--- src/rtl/mdu_pkg.sv ---
// mdu_pkg: shared definitions for the sequential multiply/divide unit.
//   W      operand width
//   STEPS  radix-2 iterations per multiply/divide
//   mdop_e operation encodings presented on mdop
//   state_e FSM state encoding
//   mag()  two's-complement magnitude helper
package mdu_pkg;

  localparam int W     = 32;
  localparam int STEPS = 32;

  typedef enum logic [2:0] {
    OP_MULT  = 3'd0,
    OP_MULTU = 3'd1,
    OP_DIV   = 3'd2,
    OP_DIVU  = 3'd3,
    OP_MTHI  = 3'd4,
    OP_MTLO  = 3'd5
  } mdop_e;

  typedef enum logic [1:0] {
    IDLE = 2'd0,
    CALC = 2'd1,
    FIX  = 2'd2
  } state_e;

  function automatic logic [W-1:0] mag(input logic neg, input logic [W-1:0] x);
    return neg ? -x : x;
  endfunction

endpackage

--- src/rtl/mdu_step.sv ---
// mdu_step: one combinational radix-2 iteration shared by multiply and divide.
//   is_div   1 = restoring-divide step, 0 = shift-add multiply step
//   acc      64-bit working register
//              multiply: {partial product high, multiplier bits not yet consumed}
//              divide:   {partial remainder, dividend/quotient bits}
//   m        multiplicand (multiply) or divisor (divide) magnitude
//   acc_nxt  working register after this step
module mdu_step
  import mdu_pkg::*;
(
  input  logic           is_div,
  input  logic [2*W-1:0] acc,
  input  logic [W-1:0]   m,
  output logic [2*W-1:0] acc_nxt
);

  logic [W:0]   sum;
  logic [W:0]   rem_sh;
  logic         ge;
  logic [W-1:0] dif;

  always_comb begin
    // Multiply: add m when the multiplier LSB is set, then shift right with carry.
    sum    = {1'b0, acc[2*W-1:W]} + {1'b0, (acc[0] ? m : '0)};
    // Divide: shifted remainder is 33 bits; once it is >= m the true
    // difference is < 2^32, so a 32-bit subtract is exact.
    rem_sh = acc[2*W-1:W-1];
    ge     = (rem_sh >= {1'b0, m});
    dif    = rem_sh[W-1:0] - m;
    if (!is_div)
      acc_nxt = {sum, acc[W-1:1]};
    else if (ge)
      acc_nxt = {dif, acc[W-2:0], 1'b1};
    else
      acc_nxt = {acc[2*W-2:0], 1'b0};
  end

endmodule

--- src/rtl/mdu_seq.sv ---
// mdu_seq: iterative MIPS-style HI/LO multiply/divide unit.
//   CLK, RST        clock, async active-high reset
//   start, mdop     issue request and operation code (mdu_pkg::mdop_e)
//   opA, opB        rs / rt operands
//   rd_req          MFHI/MFLO in EX this cycle
//   busy            multi-cycle operation in flight
//   stall           pipeline hold = busy & (rd_req | start)
//   done            one-cycle pulse after HI/LO updated by a mult/div
//   HI, LO          result registers
//
// state | meaning
// IDLE  | accepts start; MTHI/MTLO write here directly
// CALC  | one setup cycle (operand magnitudes) then 32 radix-2 steps
// FIX   | sign correction and HI/LO write; also the divide-by-zero write
module mdu_seq
  import mdu_pkg::*;
#(
  parameter logic [31:0] DIV0_LO = 32'hFFFFFFFF
) (
  input  logic          CLK,
  input  logic          RST,
  input  logic          start,
  input  logic [2:0]    mdop,
  input  logic [W-1:0]  opA,
  input  logic [W-1:0]  opB,
  input  logic          rd_req,
  output logic          busy,
  output logic          stall,
  output logic          done,
  output logic [W-1:0]  HI,
  output logic [W-1:0]  LO
);

  // Counter runs down from STEPS+1; the extra top count is the setup cycle
  // that converts the latched operands to magnitudes.
  localparam logic [5:0] SETUP_CNT = 6'(STEPS + 1);

  state_e         state;
  logic [5:0]     cnt;
  logic [W-1:0]   opa_q, opb_q, m_q;
  logic           sa_q, sb_q, is_div_q, div0_q;
  logic [2*W-1:0] acc, acc_nxt, prod_fix;
  logic [W-1:0]   quo_fix, rem_fix;
  logic           is_div_in, signed_in;

  assign is_div_in = (mdop == OP_DIV) || (mdop == OP_DIVU);
  assign signed_in = (mdop == OP_MULT) || (mdop == OP_DIV);
  assign stall     = busy & (rd_req | start);

  assign prod_fix = (sa_q ^ sb_q) ? -acc : acc;
  assign quo_fix  = (sa_q ^ sb_q) ? -acc[W-1:0] : acc[W-1:0];
  assign rem_fix  = sa_q ? -acc[2*W-1:W] : acc[2*W-1:W];

  mdu_step u_step (
    .is_div  (is_div_q),
    .acc     (acc),
    .m       (m_q),
    .acc_nxt (acc_nxt)
  );

  always_ff @(posedge CLK or posedge RST) begin
    if (RST) begin
      state    <= IDLE;
      cnt      <= '0;
      opa_q    <= '0;
      opb_q    <= '0;
      m_q      <= '0;
      sa_q     <= 1'b0;
      sb_q     <= 1'b0;
      is_div_q <= 1'b0;
      div0_q   <= 1'b0;
      acc      <= '0;
      busy     <= 1'b0;
      done     <= 1'b0;
      HI       <= '0;
      LO       <= '0;
    end else begin
      done <= 1'b0;
      case (state)
        IDLE: begin
          if (start) begin
            case (mdop)
              OP_MTHI: HI <= opA;
              OP_MTLO: LO <= opA;
              OP_MULT, OP_MULTU, OP_DIV, OP_DIVU: begin
                opa_q    <= opA;
                opb_q    <= opB;
                sa_q     <= signed_in & opA[W-1];
                sb_q     <= signed_in & opB[W-1];
                is_div_q <= is_div_in;
                if (is_div_in && (opB == '0)) begin
                  // Divide by zero goes straight to FIX without raising busy.
                  div0_q <= 1'b1;
                  state  <= FIX;
                end else begin
                  div0_q <= 1'b0;
                  busy   <= 1'b1;
                  cnt    <= SETUP_CNT;
                  state  <= CALC;
                end
              end
              default: ;
            endcase
          end
        end
        CALC: begin
          cnt <= cnt - 6'd1;
          if (cnt == SETUP_CNT) begin
            acc <= {{W{1'b0}}, (is_div_q ? mag(sa_q, opa_q) : mag(sb_q, opb_q))};
            m_q <= is_div_q ? mag(sb_q, opb_q) : mag(sa_q, opa_q);
          end else begin
            acc <= acc_nxt;
          end
          if (cnt == 6'd1)
            state <= FIX;
        end
        FIX: begin
          state <= IDLE;
          busy  <= 1'b0;
          done  <= 1'b1;
          if (div0_q) begin
            HI <= opa_q;
            LO <= DIV0_LO;
          end else if (is_div_q) begin
            HI <= rem_fix;
            LO <= quo_fix;
          end else begin
            {HI, LO} <= prod_fix;
          end
        end
        default: state <= IDLE;
      endcase
    end
  end

endmodule

--- config.mk ---
export PLATFORM = ihp-sg13g2
export DESIGN_NAME = mdu_seq
export DESIGN_NICKNAME = d
export VERILOG_FILES = /design/src/rtl/mdu_pkg.sv /design/src/rtl/mdu_step.sv /design/src/rtl/mdu_seq.sv
export SDC_FILE = /design/constraint.sdc
export NUM_CORES = 1
export LEC_CHECK = 0
export ABC_AREA = 1
export BUFFER_PORTS_ARGS = -buffer_cell sg13g2_buf_1
export CELL_PAD_IN_SITES_DETAIL_PLACEMENT = 1
export CELL_PAD_IN_SITES_GLOBAL_PLACEMENT = 1
export CORE_AREA = 18 18 249 344
export CTS_CLUSTER_DIAMETER = 60
export DETAILED_ROUTE_END_ITERATION = 10
export DIE_AREA = 0 0 267 362
export PLACE_DENSITY = 0.82
export SLEW_MARGIN = 10
export SYNTH_ARGS = -nofsm -noshare
export SYNTH_HDL_FRONTEND = slang
export SYNTH_SLANG_ARGS = --single-unit
--- constraint.sdc ---
create_clock -name CLK -period 6.2 [get_ports CLK]
set_clock_uncertainty 0.15 [all_clocks]
set_input_delay 1.55 -clock CLK [delete_from_list [all_inputs] [get_ports CLK]]
set_output_delay 1.55 -clock CLK [all_outputs]
set_load 0.005 [all_outputs]
==> impl_metrics.csv, run 1 <==
group,metric,value,unit
synth,syn-num-nets,2671,
worst_hold_path,hp-class,"flop to flop",
timing,worstMarginPinSlew,0.476,ns
timing,fin_crit_sh,0.791,
cts,clock_latency,0.27,ns
synth,yosysTopAreaCellShare,0.367,
cts,cts.sink_count,238,
routing,route.detailed.drc,0,
cells_and_area,mostFrequentLayoutCell,"nand2_1",
global_routing,grt_max_degree,9,
worst_setup_path,cp-start-kind,"flop",
cells_and_area,fillers,5633,
synth,ys_warn_count,1,
timing,drv_fanout,0,
global_routing,grt_pass1_wl,149000,um
global_routing,use_metal2,0.353,
global_routing,grt_use_metal3,0.176,
routing,vias,19900,
timing,timing.final.max_slew_violations,0,
pwr,powerDensity,282,mW/mm^2
floorplanning,die_y,362,um
worst_setup_path,cpPeakStageDelay,0.33,ns
pwr,peakVddDrop,6.79,mV
routing,drt_iter0_drc,1666,
floorplanning,io_pins,138,
worst_setup_path,critPathBufInv,7,
routing,drt-total-wl,101000,um
global_routing,antenna_found_initial,0,
timing,slew_headroom,0.810,
placed_design,place_congestion,0.559,
routing,viasPerCell,7.04,
floorplanning,fp.dieW,267,um
cts,hold_buffers,0,
worst_setup_path,crit_type,"flop to flop",
synth,synth_top_area_cell,"dfrbpq_1",
cells_and_area,n_antenna_cell,0,
worst_setup_path,crit_path_frequent_cell,"nor2_2",
floorplanning,start_util,0.424,
pwr,power,9930,uW
cells_and_area,drive_above_1_share,0.0351,
cts,post-cts-setup-buffers,0,
cells_and_area,utilization,0.470,
global_routing,busiest_layer,"Metal2",
timing,setup_viol,0,
pwr,p_leak,2.34,uW
worst_setup_path,crit_arrival,4.91,ns
cells_and_area,fin_nets,2876,
cells_and_area,final_cell_mix,"491 x nand2_1, 354 x buf_1, 311 x o21ai_1",
cts,cts_tree,"built",
cts,h-tree-depth,3,
cts,path_clk_slew,0.03,ns
timing,max_freq,204,MHz
floorplanning,dieArea,0.0967,sq mm
worst_setup_path,crit_family,"simple AND/OR/NAND/NOR gates",
synth,seq_area_frac_synth,0.367,
cts,clk_path_buf_depth,3,
synth,synth_cell_type_count,34,
global_routing,track_usage,0.135,
cts,cts_resized,0,
floorplanning,fp-row-count,86,
worst_setup_path,slowest_stage,"dfrbpq_1",
synth,ys_seq_elements,238,
synth,yosys-top-cells-area,"dfrbpq_1 37%, nand2_1 11%, o21ai_1 8.9%",
cts,cts-root-buf,"buf_16",
global_routing,grt.overflow.total,0,
floorplanning,tap_cells,0,
worst_setup_path,worstSetupEndpointType,"flop",
timing,hold_viol_final,0,
placed_design,place_inst,2761,
floorplanning,core-area,0.0749,sq mm
synth,avgSynthCellArea,12.2,sq um
placed_design,dp_hpwl,82700,um
routing,antenna_left,0,
flow_run,drv_cap,0,
timing,fin_crit,4.90,ns
routing,drtPass1Iterations,5,
status,outcome,"finished clean",
timing,rsz0062_at_grt,"false",
global_routing,grt_pass1_vias,19300,
placed_design,io_buffer_count,137,
global_routing,gr-usage-metal4,0.0330,
timing,fin_setup_tns,0,ns
synth,syn_area,0.0318,sq mm
routing,wl_per_cell,35.9,um
synth,syn_inst,2600,
cells_and_area,area_growth,10.8,%
worst_setup_path,cp.required,6.21,ns
cts,cts_made_buffers,42,
cells_and_area,instances_no_fill,2821,
worst_setup_path,crit_fanout,7,
-- path summary, 6_finish.rpt --
path	startpoint	end	slack, ns	depth (start not counted)
max in group asynchronous	RST	acc[63]$_DFFE_PP0P_	3.08	7
worst min register to register	HI[17]$_DFFE_PP0P_	HI[17]$_DFFE_PP0P_	0.15	1
worst max register to register	acc[0]$_DFFE_PP0P_	HI[28]$_DFFE_PP0P_	1.30	41
worst max-delay path	acc[0]$_DFFE_PP0P_	HI[28]$_DFFE_PP0P_	1.30	41
min in group asynchronous	RST	acc[23]$_DFFE_PP0P_	1.56	2
worst min-delay path	HI[17]$_DFFE_PP0P_	HI[17]$_DFFE_PP0P_	0.15	1
-- through the flow --
step                setup WS, ns  hold WS [ns]  cell area, sq um
floorplan                  0.267         0.126             31800
global placement            1.66         0.140             32900
detailed placement          1.49         0.146             32900
CTS                         1.47         0.157             35200
global route                1.01         0.171             35200
finish                      1.30         0.154             35200
-- cell families (layout without fill, tap and decap cells) --
logic type,count (synthesis),after routing,synth area share
AOI/OAI and AO/OA,669,669,0.198
xor gates and xnor gates,101,101,0.0461
buffers and inverters,448,669,0.0925
DFF,238,238,0.367
muxes,11,11,0.00628
and+or+nand+nor,1133,1133,0.290
-- routing by layer --
layer | vias to the layer above | wire length [um]
Metal1 | 9161 | -
Metal2 | 9676 | 51100
Metal4 | 10 | 12100
Metal3 | 1020 | 38000
Metal5 | - | 48
-- flip-flops by register name (all words and copies together) (netlist names), 2 cells and up --
| signal | cells |
|---|---|
| HI | 32 |
| LO | 32 |
| acc | 64 |
| cnt | 6 |
| m_q | 32 |
| opa_q | 32 |
| opb_q | 32 |
| state | 2 |
-- where the power goes --
group / internal (uW) / switching [uW]
clock network: 1180 / 562
registers: 3020 / 457
logic: 1500 / 3210
-- cells in the mapped netlist --
cell	instances
nand2_1	491
nor2b_1	56
dfrbpq_1	238
a21o_1	25
buf_8	2
nand2_2	11
nor3_1	51
buf_1	185
buf_16	1
o21ai_1	311
buf_4	1
nor2_2	15
and2_1	25
nor4_1	18
buf_2	6
a21oi_1	260
nand4_1	8
mux2_1	11
and4_1	2
nand3b_1	20
a22oi_1	69
inv_1	243
a21oi_2	4
inv_16	1
nand3_1	166
and3_1	4
inv_8	1
xnor2_1	88
nor2b_2	1
inv_2	8
or2_1	2
nand2b_1	53
nor2_1	210
xor2_1	13
-- layout make-up --
cell class | count | area (sq um) | area share
multi-input cells | 1914 | 17200 | 0.488
flip-flops and latches | 238 | 11700 | 0.331
repair buffers | 356 | 2590 | 0.0735
clock buffers | 51 | 2270 | 0.0645
inverters | 253 | 1430 | 0.0407
clock inverters | 9 | 68.9 | 0.00196
No activity file was read; power rests on OpenSTA's default activity.
==> run 2: changes to the inputs <==
- ABC_AREA: 1 -> 0
- CORE_AREA: 18 18 249 344 -> 18 18 255 352
- DIE_AREA: 0 0 267 362 -> 0 0 273 370
- clock period: 6.2 -> 4.5 ns (I/O delays scaled with it)
==> run 2 against run 1 <==
  * Power grew 42%
  * Cell count is 9.0% lower
  * Area after synthesis up 10%
  * Clock power up 21%
  * Sequential share of layout area fell by 1.2 points
  * Cell area up 3.8%
==> impl_metrics.csv, run 2 <==
group,metric,value,unit
synth,syn-num-nets,2536,
cts,clock_latency,0.27,ns
floorplanning,fp.dieW,273,um
placed_design,dp_hpwl,78600,um
pwr,power_frac_seq,0.359,
floorplanning,fp-row-count,88,
worst_hold_path,hp-class,"flop to flop",
routing,drt-metal2-wl,51200,um
cts,clk_path_buf_depth,3,
synth,synth_common_cells,"284 x o21ai_1, 238 x dfrbpq_1, 208 x buf_1",
worst_setup_path,rr_worst_depth,15,
worst_setup_path,worstSetupEndpointType,"flop",
cells_and_area,top_register,"acc",
placed_design,postPlaceCellArea,0.0345,sq mm
synth,synth_compound_area_frac,0.179,
routing,drtPass1Iterations,5,
worst_setup_path,r2r_start,"m_q[2]$_DFFE_PP0P_",
cells_and_area,final_area,0.0365,sq mm
global_routing,grt_max_degree,9,
timing,drv_fanout,0,
floorplanning,core-area,0.0787,sq mm
timing,rsz0062_at_grt,"false",
pwr,powerDensity,386,mW/mm^2
synth,avgSynthCellArea,14.2,sq um
routing,vias,19100,
cells_and_area,utilization,0.464,
timing,fin_crit,3.29,ns
routing,wl_metal4,7100,um
routing,viasPerCell,7.42,
cells_and_area,final_cell_mix,"374 x buf_1, 284 x o21ai_1, 238 x dfrbpq_1",
cells_and_area,fin_nets,2633,
synth,syn_area,0.0350,sq mm
timing,worstMarginPinSlew,0.771,ns
synth,synth-simple-area-share,0.206,
worst_setup_path,cp-start-kind,"flop",
pwr,peakVddDrop,5.42,mV
cells_and_area,area_growth,4.40,%
timing,worst_slack,1.21,ns
worst_setup_path,rrSetupSlack,1.21,ns
flow_run,drv_cap,0,
routing,route.detailed.drc,0,
pwr,clkPwrFrac,0.149,
pwr,p_leak,2.55,uW
worst_setup_path,crit_type,"flop to flop",
cells_and_area,largest_reg_flops,64,
global_routing,grt_pass1_wl,145000,um
floorplanning,die_y,370,um
synth,muxShareOfSynthArea,0.0751,
synth,syn_inst,2465,
cells_and_area,n_antenna_cell,0,
status,outcome,"finished clean",
worst_setup_path,crit_fanout,8,
timing,timing.final.max_slew_violations,0,
timing,max_freq,304,MHz
pwr,power,14100,uW
floorplanning,start_util,0.444,
routing,antenna_left,0,
cells_and_area,drive_above_1_share,0.0304,
synth,synthXorXnorAreaFrac,0.0967,
timing,hold_viol_final,0,
worst_setup_path,timing.rr.end,"acc[56]$_DFFE_PP0P_",
worst_hold_path,hp-start,"HI[4]$_DFFE_PP0P_",
floorplanning,dieArea,0.101,sq mm
worst_hold_path,whs_endpoint,"HI[4]$_DFFE_PP0P_",
global_routing,grt_pass1_vias,18600,
worst_hold_path,whs_path_depth,2,
cts,post-cts-setup-buffers,0,
synth,ys_warn_count,1,
cts,hold_buffers,0,
placed_design,place_ws,1.27,ns
routing,wl_per_cell,37.8,um
global_routing,track_usage,0.124,
cts,cts_made_buffers,41,
cts,cts.sink_count,238,
pwr,combPwrFrac,0.492,
synth,synth_cell_type_count,40,
placed_design,io_buffer_count,137,
cts,h-tree-depth,3,
cts,cts_resized,0,
worst_setup_path,crit_arrival,3.29,ns
pwr,swShare,0.404,
global_routing,grt.overflow.total,0,
global_routing,antenna_found_initial,0,
timing,slew_headroom,0.692,
timing,fin_crit_sh,0.731,
synth,synth_comb_area_leader,"simple AND/OR/NAND/NOR gates",
cts,cts_tree,"built",
pwr,p_sw,5700,uW
placed_design,place_congestion,0.547,
timing,setup_viol,0,
synth,ys.flop_type,"dfrbpq_1",
synth,yosysTopAreaCellShare,0.333,
cts,path_clk_slew,0.03,ns
floorplanning,tap_cells,0,
routing,drt-total-wl,97000,um
synth,ys_seq_elements,238,
cells_and_area,mostFrequentLayoutCell,"buf_1",
cts,cts-root-buf,"buf_16",
worst_setup_path,cp.required,4.50,ns
floorplanning,io_pins,138,
timing,fin_setup_tns,0,ns
synth,yosys-top-cells-area,"dfrbpq_1 33%, xnor2_1 7.5%, o21ai_1 7.4%",
synth,yosysMostFrequentCell,"o21ai_1",
synth,seq_area_frac_synth,0.333,
routing,metal3WireLength,38600,um
pwr,power.internal,8380,uW
routing,drt_iter0_drc,1458,
synth,synth_top_area_cell,"dfrbpq_1",
run 2: cell types whose count changed after synthesis, sizes merged, moves of 23 or more:
cell / delta
a21oi: -122
a221oi: +85
xnor2: +92
buf: +127
o21ai: -27
nor3: +23
xor2: +40
mux2: +96
nor2: -25
nand2: -307
nand3: -116
inv: -132
or2: +30
run 2: worst max-delay path by stage:
stage          slack [ns]                   to               start
3_5_place_dp         1.27    HI[8]$_DFFE_PP0P_             mdop[2]
5_1_grt              0.90  acc[56]$_DFFE_PP0P_  m_q[5]$_DFFE_PP0P_
2_1_floorplan        0.98    HI[0]$_DFFE_PP0P_                 RST
6_report             1.21  acc[56]$_DFFE_PP0P_  m_q[2]$_DFFE_PP0P_
4_1_cts              1.31  acc[56]$_DFFE_PP0P_  m_q[5]$_DFFE_PP0P_
3_3_place_gp         1.38    HI[7]$_DFFE_PP0P_             mdop[2]
run 2: final cells by class:
class,instances,area [sq um]
Sequential cell,238,11700
Timing Repair Buffer,376,2730
Clock buffer,44,1950
Clock inverter,4,25.4
Inverter,121,679
Multi-Input combinational cell,1784,19500
Fill cell,5634,42200
run 2: critical path, stage by stage (launching register included):
cell	delay, ns
dfrbpq_1	0.22
buf_1	0.18
nor2b_1	0.17
o21ai_1	0.09
nor2b_1	0.09
a221oi_1	0.28
o21ai_1	0.27
o21ai_1	0.37
o21ai_1	0.13
a22oi_1	0.20
or2_1	0.22
buf_1	0.23
buf_1	0.23
or3_1	0.14
nand3_1	0.07
a21o_1	0.13
run 2: metal layers:
layer   track usage  part of all wire  vias to the layer above
Metal1            -                 -                     8843
Metal2        0.325              0.53                     9301
Metal3        0.173              0.40                      906
Metal4       0.0110             0.073                        7
Metal5            0           0.00063                        -
run 2: cell families after synthesis:
kind of cell           count (synthesis)
AO/OA/AOI/OAI                        610
XOR/XNOR                             233
buffers and inverters                443
flip-flops                           238
multiplexers                         125
AND/OR/NAND/NOR                      816
run 2: power groups by stage:
stage	clock network [uW]	registers, uW	logic [uW]
2_1_floorplan	0	4510	5650
3_3_place_gp	0	4990	6520
6_report	2100	5050	6930
5_1_grt	2160	5150	7540
4_1_cts	2080	5040	6840
3_5_place_dp	0	5050	6760
run 2: through the flow:
| stage | hold slack (ns) | instances |
|---|---|---|
| 2_1_floorplan | 0.120 | 2465 |
| 3_3_place_gp | 0.146 | 2519 |
| 3_5_place_dp | 0.150 | 2519 |
| 4_1_cts | 0.158 | 2567 |
| 5_1_grt | 0.168 | 2567 |
| 6_report | 0.155 | 2567 |
==> run 3: changes to the inputs <==
- CORE_AREA: 18 18 255 352 -> 18 18 245 339
- DIE_AREA: 0 0 273 370 -> 0 0 263 357
- PLACE_DENSITY: 0.82 -> 0.85
- clock period: 4.5 -> 3.08 ns (I/O delays scaled with it)
==> run 3 against run 2 <==
  * Clock power grew 70%
  * Flip-flop and latch count is the same
  * Sequential power grew 48%
  * Via count grew 4.8%
  * First-iteration DRC count grew 40%
  * Cell area grew 2.0%
  * Core utilization grew 5.4 points
  * Power grew 52%
  * Critical path depth shrank 2
  * Register-to-register slack lost 1.2 ns
  * Non-clock buffer count grew 35
  * Critical path type unchanged
  * Largest cell class unchanged
  * Highest routed layer unchanged
==> impl_metrics.csv, run 3 (synthesized netlist as in run 2, its figures left out) <==
group,metric,value,unit
worst_setup_path,cp_cell_sequence,"nor4_2, nand4_1, or4_1, or4_1, or3_1, or3_2, buf_1, nor3_2, nor2_1, xnor2_1, o21ai_1, a22oi_1, o21ai_1",
routing,viasPerCell,7.65,
placed_design,place_congestion,0.549,
cells_and_area,regArea,0.0117,sq mm
cells_and_area,mostFrequentLayoutCell,"buf_1",
worst_setup_path,critPathBufInv,1,
routing,wl_metal4,10500,um
routing,drt-total-wl,103000,um
floorplanning,core-area,0.0719,sq mm
timing,fin_setup_tns,0,ns
worst_setup_path,cp-start-kind,"flop",
cells_and_area,drive_above_1_share,0.0425,
pwr,power_frac_seq,0.348,
cts,h-tree-depth,3,
cts,clk_path_buf_depth,3,
global_routing,grt_pass1_vias,19200,
timing,worstMarginPinSlew,0.587,ns
routing,route.detailed.drc,0,
timing,max_freq,329,MHz
cts,cts.sink_count,238,
cells_and_area,final_cell_mix,"387 x buf_1, 284 x o21ai_1, 238 x dfrbpq_1",
cells_and_area,largest_reg_flops,64,
routing,drt-metal2-wl,52700,um
cts,clock_latency,0.27,ns
global_routing,grt_pass1_wl,152000,um
global_routing,grt_max_degree,9,
timing,fin_crit_sh,0.988,
pwr,swShare,0.407,
floorplanning,tap_cells,0,
cts,cts-root-buf,"buf_16",
floorplanning,fp-row-count,84,
pwr,p_leak,2.09,uW
floorplanning,fp.dieW,263,um
routing,drt_iter0_drc,2048,
cells_and_area,multiInputGateArea,0.0195,sq mm
cts,path_clk_slew,0.03,ns
pwr,peakVddDrop,6.71,mV
routing,vias,20000,
timing,setup_viol,0,
cts,cts_tree,"built",
timing,slew_headroom,0.766,
cells_and_area,utilization,0.518,
status,outcome,"finished clean",
pwr,p_sw,8740,uW
pwr,powerDensity,576,mW/mm^2
floorplanning,start_util,0.486,
worst_setup_path,cpPeakStageDelay,0.35,ns
worst_setup_path,worstSetupEndpointType,"flop",
timing,worst_slack,0.0368,ns
cts,cts_made_buffers,42,
pwr,power.internal,12700,uW
routing,wl_per_cell,39.5,um
timing,hold_viol_final,0,
cells_and_area,fillers,5054,
routing,metal3WireLength,39900,um
routing,antenna_left,0,
cells_and_area,area_growth,6.44,%
worst_setup_path,slowest_stage,"or4_1",
placed_design,dp_hpwl,77700,um
pwr,combPwrFrac,0.486,
cells_and_area,top_register,"acc",
cells_and_area,n_antenna_cell,0,
placed_design,place_ws,0.104,ns
floorplanning,die_y,357,um
worst_setup_path,cp.required,3.03,ns
flow_run,drv_cap,0,
floorplanning,dieArea,0.0939,sq mm
global_routing,track_usage,0.141,
worst_setup_path,crit_type,"flop to flop",
timing,drv_fanout,0,
worst_hold_path,hp-class,"flop to flop",
global_routing,antenna_found_initial,0,
worst_setup_path,crit_fanout,7,
timing,fin_crit,3.04,ns
pwr,power,21500,uW
global_routing,grt.overflow.total,0,
floorplanning,io_pins,138,
cells_and_area,fin_nets,2669,
placed_design,io_buffer_count,137,
worst_setup_path,crit_family,"simple AND/OR/NAND/NOR gates",
routing,drtPass1Iterations,5,
pwr,clkPwrFrac,0.167,
worst_setup_path,crit_arrival,3.00,ns
timing,timing.final.max_slew_violations,0,
[run 3: stage by stage]
| step | hold slack, ns | std cells | instance area, sq um |
|---|---|---|---|
| finish | 0.148 | 2613 | 37200 |
| global route | 0.165 | 2613 | 37200 |
| floorplan | 0.120 | 2465 | 35000 |
| global placement | 0.132 | 2546 | 34800 |
| CTS | 0.147 | 2605 | 37200 |
| detailed placement | 0.140 | 2546 | 34800 |
[run 3: repair_timing]
action                     in CTS  in global routing
resized for setup               0                  1
setup buffers                   0                  8
setup endpoints to repair       0                 11
hold buffers                    0                  0
[run 3: layout make-up]
cell class                 instances  share of cell area
sequential                       238               0.313
clock buffer                      52              0.0622
clock inverter                     7             0.00141
inverter                         121              0.0183
timing repair buffer             411              0.0819
multi-input combinational       1784               0.523
[run 3: path summary, 6_finish.rpt]
path / start / endpoint / slack [ns] / depth (start not counted)
setup / recovery: opb_q[0]$_DFFE_PP0P_ / acc[31]$_DFFE_PP0P_ / 0.04 / 13
hold / removal: m_q[25]$_DFFE_PP0P_ / m_q[25]$_DFFE_PP0P_ / 0.15 / 2
setup reg to reg: opb_q[0]$_DFFE_PP0P_ / acc[31]$_DFFE_PP0P_ / 0.04 / 13
hold reg to reg: m_q[25]$_DFFE_PP0P_ / m_q[25]$_DFFE_PP0P_ / 0.15 / 2
max in group asynchronous: RST / acc[51]$_DFFE_PP0P_ / 1.41 / 5
min in group asynchronous: RST / acc[29]$_DFFE_PP0P_ / 0.63 / 2
[run 3: routing by layer]
metal | share of wire | track usage
Metal2 | 0.51 | 0.379
Metal3 | 0.39 | 0.188
Metal4 | 0.10 | 0.0185
Metal5 | 0.00078 | 0
[run 3: worst reg2reg max path: stages, from the launching register on]
cell	delay (ns)
dfrbpq_1	0.27
nor4_2	0.22
nand4_1	0.21
or4_1	0.35
or4_1	0.25
or3_1	0.21
or3_2	0.28
buf_1	0.17
nor3_2	0.15
nor2_1	0.09
xnor2_1	0.18
o21ai_1	0.17
a22oi_1	0.09
o21ai_1	0.10
[run 3: power groups by stage]
stage | clock network [uW] | logic (uW) | registers [uW]
floorplan | 0 | 8260 | 6570
global placement | 0 | 9500 | 7330
detailed placement | 0 | 9900 | 7400
CTS | 3530 | 10200 | 7430
global route | 3650 | 11200 | 7590
finish | 3580 | 10400 | 7460
